### src/rtl/pcileech_tx_pkg.sv
// Shared types and constants for the 256-to-32 FT601 transmit gearbox.
// Optional preamble insertion is controlled by PCILEECH_FTDI_WORKAROUND_EN.
package pcileech_tx_pkg;

  localparam int BEAT_W = 256;
  localparam int WORD_W = 32;
  localparam int IDX_W  = 3;

  localparam logic [31:0] MAGIC_WORD_DEFAULT = 32'h6666_5555;

  typedef enum logic [1:0] {
    IDLE,
    PREAMBLE,
    DATA
  } tx_state_e;

  function automatic logic [WORD_W-1:0] beat_word(
    input logic [BEAT_W-1:0] beat,
    input logic [IDX_W-1:0]  idx
  );
    return beat[{idx, 5'd0} +: WORD_W];
  endfunction

endpackage

### src/rtl/pcileech_tx_skid.sv
// Two-entry 256-bit beat buffer; entry 0 is always the head.
// Push and pop may coincide at any occupancy.
module pcileech_tx_skid
  import pcileech_tx_pkg::*;
(
  input  logic              clk,
  input  logic              rst_n,
  input  logic              push,
  input  logic [BEAT_W-1:0] push_data,
  input  logic              pop,
  output logic [BEAT_W-1:0] head,
  output logic [1:0]        occ
);

  logic [BEAT_W-1:0] ent0;
  logic [BEAT_W-1:0] ent1;

  always_ff @(posedge clk or negedge rst_n) begin
    if (!rst_n) begin
      ent0 <= '0;
      ent1 <= '0;
      occ  <= 2'd0;
    end else begin
      unique case ({push, pop})
        2'b10: begin
          if (occ == 2'd0) ent0 <= push_data;
          else             ent1 <= push_data;
          occ <= occ + 2'd1;
        end
        2'b01: begin
          ent0 <= ent1;
          occ  <= occ - 2'd1;
        end
        2'b11: begin
          if (occ == 2'd1) begin
            ent0 <= push_data;
          end else begin
            ent0 <= ent1;
            ent1 <= push_data;
          end
        end
        default: ;
      endcase
    end
  end

  assign head = ent0;

endmodule

### src/rtl/pcileech_tx_gearbox.sv
// Serialises 256-bit beats into 32-bit FT601 words, low dword first.
// PCILEECH_FTDI_WORKAROUND_EN adds a magic-word preamble after link idle.
module pcileech_tx_gearbox
  import pcileech_tx_pkg::*;
#(
  parameter logic [31:0] MAGIC_WORD      = MAGIC_WORD_DEFAULT,
  parameter int          MAGIC_COUNT     = 5,
  parameter int          IDLE_ARM_CYCLES = 4
) (
  input  logic              clk,
  input  logic              rst_n,
  input  logic [BEAT_W-1:0] s_data,
  input  logic              s_valid,
  output logic              s_ready,
  input  logic              ft601_txe_n,
  output logic [WORD_W-1:0] dout,
  output logic              empty,
  input  logic              rd_en,
  output logic              valid
);

  tx_state_e         state;
  tx_state_e         state_nxt;
  logic [IDX_W-1:0]  idx;
  logic [IDX_W-1:0]  idx_nxt;
  logic [WORD_W-1:0] dout_nxt;
  logic              run_q;
  logic              push;
  logic              pop;
  logic              rd_acc;
  logic [BEAT_W-1:0] head;
  logic [1:0]        occ;

`ifdef PCILEECH_FTDI_WORKAROUND_EN
  logic       txe_q;
  logic       armed;
  logic       armed_nxt;
  logic [3:0] mcnt;
  logic [3:0] mcnt_nxt;
  logic [7:0] idle_cnt;
  logic [7:0] idle_nxt;
`else
  logic unused_cfg;
  assign unused_cfg = ^{ft601_txe_n, MAGIC_WORD,
                        MAGIC_COUNT, IDLE_ARM_CYCLES};
`endif

  // run_q keeps s_ready low until the first edge after reset release
  assign s_ready = run_q & (occ != 2'd2);
  assign push    = s_valid & s_ready;
  assign empty   = (state == IDLE);
  assign rd_acc  = rd_en & ~empty;

  pcileech_tx_skid u_skid (
    .clk       (clk),
    .rst_n     (rst_n),
    .push      (push),
    .push_data (s_data),
    .pop       (pop),
    .head      (head),
    .occ       (occ)
  );

  always_comb begin
    state_nxt = state;
    idx_nxt   = idx;
    dout_nxt  = dout;
    pop       = 1'b0;
`ifdef PCILEECH_FTDI_WORKAROUND_EN
    armed_nxt = armed;
    mcnt_nxt  = mcnt;
    idle_nxt  = 8'd0;
`endif
    unique case (state)
      IDLE: begin
        if (occ != 2'd0) begin
          state_nxt = DATA;
          idx_nxt   = '0;
`ifdef PCILEECH_FTDI_WORKAROUND_EN
          if (armed) begin
            state_nxt = PREAMBLE;
            armed_nxt = 1'b0;
            mcnt_nxt  = 4'd0;
          end
`endif
        end
      end
`ifdef PCILEECH_FTDI_WORKAROUND_EN
      PREAMBLE: begin
        if (rd_acc) begin
          dout_nxt = MAGIC_WORD;
          mcnt_nxt = mcnt + 4'd1;
          if (mcnt == 4'(MAGIC_COUNT - 1)) begin
            state_nxt = DATA;
            idx_nxt   = '0;
          end
        end
      end
`endif
      DATA: begin
        if (rd_acc) begin
          dout_nxt = beat_word(head, idx);
          idx_nxt  = idx + 3'd1;
          if (idx == 3'd7) begin
            pop = 1'b1;
            // a beat arriving now keeps the stream gapless
            if (!(occ > 2'd1 || push)) state_nxt = IDLE;
          end
        end
      end
      default: state_nxt = IDLE;
    endcase
`ifdef PCILEECH_FTDI_WORKAROUND_EN
    if (state == IDLE && occ == 2'd0 && txe_q) begin
      idle_nxt = idle_cnt;
      if (idle_cnt != 8'(IDLE_ARM_CYCLES))
        idle_nxt = idle_cnt + 8'd1;
    end
    if (idle_nxt == 8'(IDLE_ARM_CYCLES)) armed_nxt = 1'b1;
`endif
  end

  always_ff @(posedge clk or negedge rst_n) begin
    if (!rst_n) begin
      state    <= IDLE;
      idx      <= '0;
      dout     <= '0;
      valid    <= 1'b0;
      run_q    <= 1'b0;
`ifdef PCILEECH_FTDI_WORKAROUND_EN
      txe_q    <= 1'b0;
      armed    <= 1'b0;
      mcnt     <= 4'd0;
      idle_cnt <= 8'd0;
`endif
    end else begin
      state    <= state_nxt;
      idx      <= idx_nxt;
      dout     <= dout_nxt;
      valid    <= rd_acc;
      run_q    <= 1'b1;
`ifdef PCILEECH_FTDI_WORKAROUND_EN
      txe_q    <= ft601_txe_n;
      armed    <= armed_nxt;
      mcnt     <= mcnt_nxt;
      idle_cnt <= idle_nxt;
`endif
    end
  end

endmodule
### config.mk
export PLATFORM = asap7
export DESIGN_NAME = pcileech_tx_gearbox
export DESIGN_NICKNAME = d
export VERILOG_FILES = /design/src/rtl/pcileech_tx_pkg.sv /design/src/rtl/pcileech_tx_skid.sv /design/src/rtl/pcileech_tx_gearbox.sv
export SDC_FILE = /design/constraint.sdc
export NUM_CORES = 1
export LEC_CHECK = 0
export ABC_AREA = 1
export BUFFER_PORTS_ARGS = -buffer_cell BUFx2_ASAP7_75t_R
export CORE_ASPECT_RATIO = 0.9
export CORE_UTILIZATION = 33
export CORNER = BC
export CTS_CLUSTER_DIAMETER = 40
export DETAILED_ROUTE_END_ITERATION = 16
export GPL_ROUTABILITY_DRIVEN = 1
export GPL_TIMING_DRIVEN = 0
export MAX_ROUTING_LAYER = M5
export SLEW_MARGIN = 5
export SYNTH_ARGS = -nofsm -noshare
export SYNTH_HDL_FRONTEND = slang
export SYNTH_SLANG_ARGS = --single-unit
### constraint.sdc
# times in ps, capacitances in fF
create_clock -name clk -period 230 [get_ports clk]
set_clock_uncertainty 20 [all_clocks]
set_input_delay 34.5 -clock clk [delete_from_list [all_inputs] [get_ports clk]]
set_output_delay 34.5 -clock clk [all_outputs]
set_load 5 [all_outputs]
==> results of run 1 <==
-- registers in the layout, indices dropped and copies added (netlist names) --
name         flops
state            1
dout            32
run_q            1
valid            1
u_skid.ent1    256
u_skid.occ       2
idx              3
u_skid.head    256
-- final cells by class --
class	instances	area share
Sequential cell	552	0.262
Tie cell	553	0.0303
Tap cell	371	0.0136
Multi-Input combinational cell	3172	0.412
Timing Repair Buffer	1769	0.171
Clock buffer	39	0.0182
Inverter	623	0.0344
Buffer	352	0.0559
Clock inverter	18	0.00219
-- how the worst max path moves through the flow --
stage	start	end	cells after the start
floorplan	state[1]	u_skid.ent1[103]	10
global placement	rst_n	u_skid.ent1[187]	1
detailed placement	state[1]	u_skid.head[89]	9
CTS	idx[1]	u_skid.head[141]	11
global route	u_skid.occ[1]	u_skid.ent1[197]	10
finish	rst_n	u_skid.ent1[189]	7
-- synth_stat cells (all sizes together) --
library cell / n / area share
AND3: 2 / 0.00030
AO21: 385 / 0.057
BUF: 354 / 0.045
XOR2: 2 / 0.00054
TIEHI: 1 / 0.000074
DFFASRHQN: 552 / 0.35
NOR3: 4 / 0.0011
OAI21: 322 / 0.064
OA21: 34 / 0.0059
NAND3: 258 / 0.070
NAND2: 365 / 0.054
AND4: 1 / 0.00017
NOR2: 839 / 0.12
INV: 623 / 0.046
AND2: 287 / 0.043
AOI22: 1 / 0.00025
AOI21: 672 / 0.13
-- per-layer routing --
| metal | track usage | vias up | wire length [um] | part of all wire |
|---|---|---|---|---|
| M7 | - | - | 0 | 0 |
| M6 | - | 0 | 0 | 0 |
| M5 | 0.0236 | 0 | 559 | 0.028 |
| M4 | 0.0262 | 311 | 2160 | 0.11 |
| M3 | 0.232 | 3341 | 9540 | 0.48 |
| M2 | 0.283 | 28766 | 7450 | 0.38 |
| M1 | - | 18978 | - | - |
-- worst min-delay path, delay by kind of cell --
family                 cells  cell delay, ps
buffers and inverters      5              76
-- metrics by stage --
step                      setup TNS, ps  instances  total power [uW]  setup WS [ps]  hold slack [ps]
after floorplan                   -9334       5254             18800          -20.8            -2.40
after global placement          -350305       5919             21300           -668             27.6
after detailed placement         -36878       5925             21200          -80.2             19.4
after CTS                         -6993       7239             25500          -21.5            -72.8
after global routing             -12997       7449             26800          -38.2            -3.80
final                            -11106       7449             26100          -33.0             3.19
-- power by group through the flow --
stage / Clock, uW / Combinational, uW / Sequential, uW
after floorplan: 0 / 11600 / 7180
after global placement: 0 / 13600 / 7710
after detailed placement: 0 / 13700 / 7530
after CTS: 3410 / 14700 / 7440
after global routing: 3520 / 15800 / 7540
final: 3400 / 15200 / 7470
-- cells by family after synthesis --
kind of cell / Yosys count / share of synthesized area
other cells: 1 / 0.0000742
flops: 552 / 0.355
buf+inv: 977 / 0.0916
xor+xnor: 2 / 0.000544
compound gates: 1414 / 0.260
simple gates: 1756 / 0.293
-- timing repair --
action	CTS	global route
gates cloned	9	14
pin swaps	18	52
hold endpoints to repair	646	175
setup endpoints to repair	549	602
resized for setup	309	188
setup buffers	39	42
hold buffers	1209	156
==> metrics, run 1 <==
status=finished, violations left; failing checks=negative setup slack; initial core utilization=0.332; drt pass-1 iters=4; r2r endpoint=u_skid.ent1[195]; Max Cap Viol=0; P&R area growth vs syn=35.3%; Sw Share=0.443; slowest stage delay, CP=38 ps; final worst path period share=1.14; Fillers=8,862; Multi-input gate area=328 um2; Top cell by count, worst path=BUFx16f; PortBufs=294; clock power share=0.130; P per Cell Area=32,700 nW/um2; Startpoint Class=input pin; P_int=14,500 uW; crit end category=asynchronous set/reset pin; worst ir drop on vdd=13,000 uV; die area=1960 um2; Clock Latency Late Sink=77 ps; gr ovfl total=0; final WL=19.7 mm; CTS tree=done; Seq cells post-synth=552; Layout Utilization=0.449; clk sinks=552; FF-to-FF Start=u_skid.occ[0]; most frequent cells in the layout=1,781 x BUFx2, 819 x NOR2x1, 672 x AOI21x1; largest net degree at the start of global routing=103; GP Congestion=0.680; IO Pins=296; CP bufs+invs=7; Critical-path top delay cell=BUFx16f; critical-path maximum fanout=81; CP arrival=335 ps; vias per inst=6.90; max frequency=3800 MHz; leading cell type in the layout, fill and taps excluded=BUFx2; final net count=7,315; Slew Viols, Final=0; clock buffer depth=3; clk root buf=BUFx16f; Final Critical Period=263 ps; # rows=148; Pleak=0.460 uW; via count=51,396; final hold violation count=0; clock slew seen by the registers of the worst setup and hold paths=17 ps; dpl hpwl=14.0 mm; Psw=11,600 uW; starting DRC count in detailed routing=907; Crit path max-delay family=buffers and inverters; ANT cells=0; routed length per instance=2.65 um; Synth cell types=23; max_slew headroom=0.0845; Final setup violation count=665; Post-Syn Area=590 um2; Seq/Total Area, Yosys=0.355; Reg area=209 um2; Final ANT Viol Nets=0; crit-path cells=BUFx8 > BUFx8 > BUFx2 > BUFx16f > BUFx16f > BUFx16f > BUFx16f; RSZ-0062 raised after global routing=true; required time worst endpoint=302 ps; number of global-route vias before repair=45,121; Comb power frac=0.583; Final Worst Setup Slack=-33.0 ps; Worst R2R Setup Slack=-33 ps; Die Span Y=42.1 um; share of layout cells above drive strength 1=0.359; Avg Cell Area, Syn=0.125 um2; Area after DPL=652 um2; YS warnings=1; # H-tree levels=1; WS Path Type=input pin to asynchronous set/reset pin; slew of the pin with the lowest slew margin=293 ps; Seq pwr share=0.287; Post-Syn Instances=4,702; worst hold-check path type=input pin to asynchronous set/reset pin; TritonCTS buffer count=31; DRC violations left=0; die width=46.6 um; final instance area=798 um2; worst r2r path cells=9; global-route wire length before repair=27.7 mm; core area=1780 um2; Global Route Usage Sum=0.151
Note: power is estimated with default switching activity, not from simulation.
==> run 2, diff against run 1 <==
- SETUP_SLACK_MARGIN: unset -> 20.0
==> run 2 against run 1 <==
Net effect:
- the flow still finishes with violations (negative setup slack)
- worst setup slack got worse by 4.5 ps
- non-clock buffer count decreased by 17
- cell area decreased by 0.55%
- die area unchanged
- sequential cell count unchanged
- maximum frequency decreased by 1.7%
- critical path type unchanged
- critical endpoint is now u_skid.head[231]
- largest cell class unchanged
==> metrics, run 2 (synthesized netlist as in run 1, its figures left out) <==
ANT cells=0 (unchanged); setup tns final=-12,450 ps (-1344 ps); gr ovfl total=0 (unchanged); status=finished, violations left; Final Worst Setup Slack=-37.5 ps (-4.52 ps); IO Pins=296 (unchanged); leading cell type in the layout, fill and taps excluded=BUFx2; final WL=19.6 mm (-0.44%); Clock Latency Late Sink=80 ps (+2 ps); PortBufs=294 (unchanged); vias per inst=6.92 (+0.31%); Pleak=0.452 uW (-1.7%); starting DRC count in detailed routing=899 (-0.88%); worst ir drop on vdd=13,100 uV (+0.63%); final hold violation count=0 (unchanged); # H-tree levels=1 (unchanged); final net count=7,298 (-0.23%); # rows=148 (unchanged); worst hold slack=1.67 ps (-1.52 ps); routed length per instance=2.64 um (-0.21%); Final Critical Period=267 ps (+4.52 ps); slew of the pin with the lowest slew margin=305 ps (+12.3 ps); DRC violations left=0 (unchanged); largest net degree at the start of global routing=103 (unchanged); Startpoint Class=input pin; drt pass-1 iters=6 (+2); CTS tree=done; core area=1780 um2 (unchanged); FF-to-FF Start=u_skid.occ[0]; required time worst endpoint=306 ps (+4 ps); Final ANT Viol Nets=0 (unchanged); clock slew seen by the registers of the worst setup and hold paths=17 ps (about the same); worst hold-check path type=input pin to flop; Global Route Usage Sum=0.150 (-0.000334); final worst path period share=1.16 (+0.0197); number of global-route vias before repair=45,083 (-0.084%); Pwr Total=25,900 uW (-0.43%); clock buffer depth=3 (unchanged); worst hold start=rd_en; GP Congestion=0.680 (unchanged); P per Cell Area=32,700 nW/um2 (+0.12%); Slew Viols, Final=0 (unchanged); worst r2r path cells=11 (+2); initial core utilization=0.332 (unchanged); Final setup violation count=697 (+4.8%); Max Cap Viol=0 (unchanged); crit end category=asynchronous set/reset pin; share of layout cells above drive strength 1=0.357 (-0.00154); dpl hpwl=14.0 mm (unchanged); critical-path maximum fanout=102 (+26%); most frequent cells in the layout=1,777 x BUFx2, 819 x NOR2x1, 672 x AOI21x1; die width=46.6 um (unchanged); TritonCTS buffer count=31 (unchanged); CP startpoint=rst_n; clk sinks=552 (unchanged); via count=51,440 (+0.086%); P&R area growth vs syn=34.5%; failing checks=negative setup slack; Die Span Y=42.1 um (unchanged); Layout Utilization=0.446 (-0.00247); clk root buf=BUFx16f; RSZ-0062 raised after global routing=true; WS Path Type=input pin to asynchronous set/reset pin; global-route wire length before repair=27.7 mm (-0.19%); CP arrival=343 ps (+8 ps); max_slew headroom=0.0460 (-0.0385); hold path depth=6; max frequency=3740 MHz (-1.7%); die area=1960 um2 (unchanged)
## run 2: cell types whose count changed in the layout (fill, tap and decap cells not counted)
cell,previous run,this run
BUFx12f,79,61
BUFx2,1781,1777
BUFx3,122,128
BUFx4,5,6
BUFx4f,48,38
BUFx6f,80,88
## run 2: power breakdown
group,internal [uW],switching (uW)
clock,1950,1450
combinational,6220,8860
sequential,6250,1210
total,14400,11500
## run 2: worst max-delay path, cell delays in order
cell and delay [ps]:
BUFx8 14, BUFx8 15, BUFx2 12, BUFx2 17, BUFx16f 17, BUFx16f 16
BUFx24 49
## run 2: final cells by class
type / instances / area, um2
timing repair buffer: 1750 / 134
fill: 8879 / 985
tap: 371 / 10.8
sequential: 552 / 209
clock buffer: 39 / 14.5
clock inverter: 18 / 1.75
tie: 553 / 24.2
multi-input combinational: 3172 / 328
buffer: 354 / 42.8
inverter: 623 / 27.4
## run 2: routing by layer
| layer | track usage | vias up | wire, um |
|---|---|---|---|
| M6 | - | 0 | 0 |
| M1 | - | 18944 | - |
| M3 | 0.231 | 3361 | 9520 |
| M4 | 0.0263 | 293 | 2150 |
| M5 | 0.0236 | 0 | 548 |
| M7 | - | - | 0 |
| M2 | 0.282 | 28842 | 7410 |
## run 2: what timing repair did
action / CTS / global route
setup buffers: 36 / 32
pin swaps: 18 / 53
setup endpoints to repair: 578 / 729
resized for setup: 289 / 161
gates cloned: 8 / 10
hold endpoints to repair: 646 / 175
hold buffers: 1209 / 155
## run 2: final timing paths
check / end / slack (ps)
hold reg to reg: u_skid.head[197] / 26
setup reg to reg: u_skid.ent1[191] / -29
min in group asynchronous: u_skid.ent1[43] / 10
max in group clk: u_skid.ent1[191] / -29
hold / removal: dout[1] / 2
setup / recovery: u_skid.head[231] / -37
## run 2: through the flow
step,instances,setup slack (ps),area (um2)
finish,7432,-37.5,793
detailed placement,5925,-80.2,652
global route,7432,-34.6,793
CTS,7235,-21.5,770
global placement,5919,-668,650
floorplan,5254,-20.8,618
==> run 3, diff against run 2 <==
==> constraint.sdc (replaced) <==
# times in ps, capacitances in fF
create_clock -name clk -period 230 [get_ports clk]
set_clock_uncertainty 20 [all_clocks]
set_input_delay 46 -clock clk [delete_from_list [all_inputs] [get_ports clk]]
set_output_delay 46 -clock clk [all_outputs]
set_load 5 [all_outputs]
==> run 3 against run 2 <==
Net effect:
- the flow still finishes with violations (negative setup slack)
- register-to-register slack barely moved
- critical endpoint is now u_skid.ent1[121]
- worst setup slack improved by 8.5 ps
- cell count fell by 2.8%
- first-iteration DRC count fell by 9.8%
- cell area fell by 1.9%
- sequential cell count did not move
==> metrics, run 3 (synthesized netlist as in run 1, its figures left out) <==
status=finished, violations left; failing checks=negative setup slack; global route hottest layer=M2; M3 usage=0.231 (-0.000405); Reg area=209 um2 (unchanged); critical-path maximum fanout=10 (-90%); GP Congestion=0.680 (unchanged); PortBufs=294 (unchanged); Global Route Usage Sum=0.149 (-0.00133); vias per inst=6.94 (+0.20%); number of global-route vias before repair=44,478 (-1.3%); worst hold-check path type=input pin to asynchronous set/reset pin; M2 Track Usage GR=0.282 (about the same); Multi-input gate area=328 um2 (about the same); final cell count without fillers=7,226 (-2.8%); GRT M4 Usage=0.0245 (-0.00183); crit end category=flop; gr ovfl total=0 (unchanged); Final Critical Period=259 ps (-8.53 ps); initial core utilization=0.332 (unchanged); clk root buf=BUFx16f; DRC violations left=0 (unchanged); final WL=19.3 mm (-1.6%); WS Path Type=flop to flop; RSZ-0062 raised after global routing=true; final net count=7,092 (-2.8%); ANT cells=0 (unchanged); global-route wire length before repair=27.5 mm (-0.88%); Slew Viols, Final=0 (unchanged); max frequency=3860 MHz (+3.3%); die area=1960 um2 (unchanged); P per Cell Area=33,200 nW/um2 (+1.7%); Placed Instances=5,925 (unchanged); most frequent cells in the layout=1,568 x BUFx2, 818 x NOR2x1, 672 x AOI21x1; Clock Latency Late Sink=76 ps (-3 ps); share of layout cells above drive strength 1=0.338 (-0.0198); clock buffer depth=3 (unchanged); CP arrival=295 ps (-49 ps); largest net degree at the start of global routing=103 (unchanged); drt pass-1 iters=4 (-2); starting DRC count in detailed routing=811 (-9.8%); slew of the pin with the lowest slew margin=221 ps (-84.3 ps); die width=46.6 um (unchanged); required time worst endpoint=266 ps (-40 ps); worst ir drop on vdd=13,000 uV (-0.79%); # H-tree levels=1 (unchanged); P&R area growth vs syn=31.9%; Fillers=8,907 (+0.32%); final worst path period share=1.13 (-0.0371); clock slew seen by the registers of the worst setup and hold paths=15 ps (-2 ps); final hold violation count=0 (unchanged); max_slew headroom=0.309 (+0.264); Final setup violation count=527 (-24%); leading cell type in the layout, fill and taps excluded=BUFx2; Startpoint Class=flop; clk sinks=552 (unchanged); IO Pins=296 (unchanged); via count=50,113 (-2.6%); routed length per instance=2.67 um (+1.2%); Layout Utilization=0.438 (-0.00850); Die Span Y=42.1 um (unchanged); Final Worst Setup Slack=-29.0 ps (+8.53 ps); Pleak=0.442 uW (-2.1%); # rows=148 (unchanged); dpl hpwl=14.0 mm (unchanged); TritonCTS buffer count=31 (unchanged); Final ANT Viol Nets=0 (unchanged); core area=1780 um2 (unchanged); Max Cap Viol=0 (unchanged); CTS tree=done
-- run 3: changes by cell type in the layout (fill, tap and decap cells not counted), sizes merged --
cell,change
BUF,-206
-- run 3: layout make-up --
| cell class | count | area share |
|---|---|---|
| well taps | 371 | 0.0139 |
| flip-flops and latches | 552 | 0.269 |
| plain buffers | 354 | 0.0527 |
| clock inverters | 18 | 0.00225 |
| repair buffers | 1544 | 0.155 |
| clock buffers | 39 | 0.0187 |
| multi-input cells | 3172 | 0.422 |
| tie cells | 553 | 0.0311 |
| inverters | 623 | 0.0352 |
-- run 3: worst max-delay path: stages (launching register included) --
cell and delay, ps:
DFFASRHQNx1 43, BUFx6f 19, OAI21x1 14, NOR2x2 17, BUFx6f 19, NAND3x2 18, BUFx12f 18, BUFx3 20
BUFx6f 18, NAND3x1 10, NAND2x1 10
-- run 3: path summary, 6_finish.rpt --
check	startpoint	to	slack [ps]	cells past startpoint
max in group asynchronous	rst_n	u_skid.ent1[189]	4	8
worst max-delay path	u_skid.occ[1]	u_skid.ent1[121]	-29	10
min in group clk	s_data[85]	u_skid.ent1[85]	8	6
worst min register to register	u_skid.ent1[197]	u_skid.head[197]	28	3
worst min-delay path	rst_n	u_skid.ent1[39]	7	4
worst max register to register	u_skid.occ[1]	u_skid.ent1[121]	-29	10
-- run 3: stage by stage --
stage	power (uW)	instance area (um2)	hold WS, ps	TNS [ps]	setup WS [ps]
after floorplan	18800	618	9.10	-9334	-20.8
after CTS	25300	761	0.0844	-7430	-23.5
after detailed placement	21200	652	27.9	-39358	-80.2
after global placement	21300	650	27.9	-356653	-680
final	25900	778	6.78	-9302	-29.0
after global routing	26600	778	2.19	-12293	-36.7
-- run 3: power by group --
group	total, uW	internal, uW	switching (uW)
Combinational	15000	6200	8810
Clock	3390	1950	1440
Sequential	7470	6250	1220
-- run 3: metal layers --
metal  wire length, um  vias up
M1                   -    18533
M2                7390    28142
M3                9240     3137
M4                2110      301
M5                 581        0
M6                   0        0
M7                   0        -
-- run 3: timing repair --
action | in CTS | in global routing
cloned | 3 | 22
resized for setup | 200 | 197
pin swaps | 19 | 35
hold buffers | 1146 | 2
hold endpoints to repair | 629 | 15
setup buffers | 25 | 45
setup endpoints to repair | 595 | 763
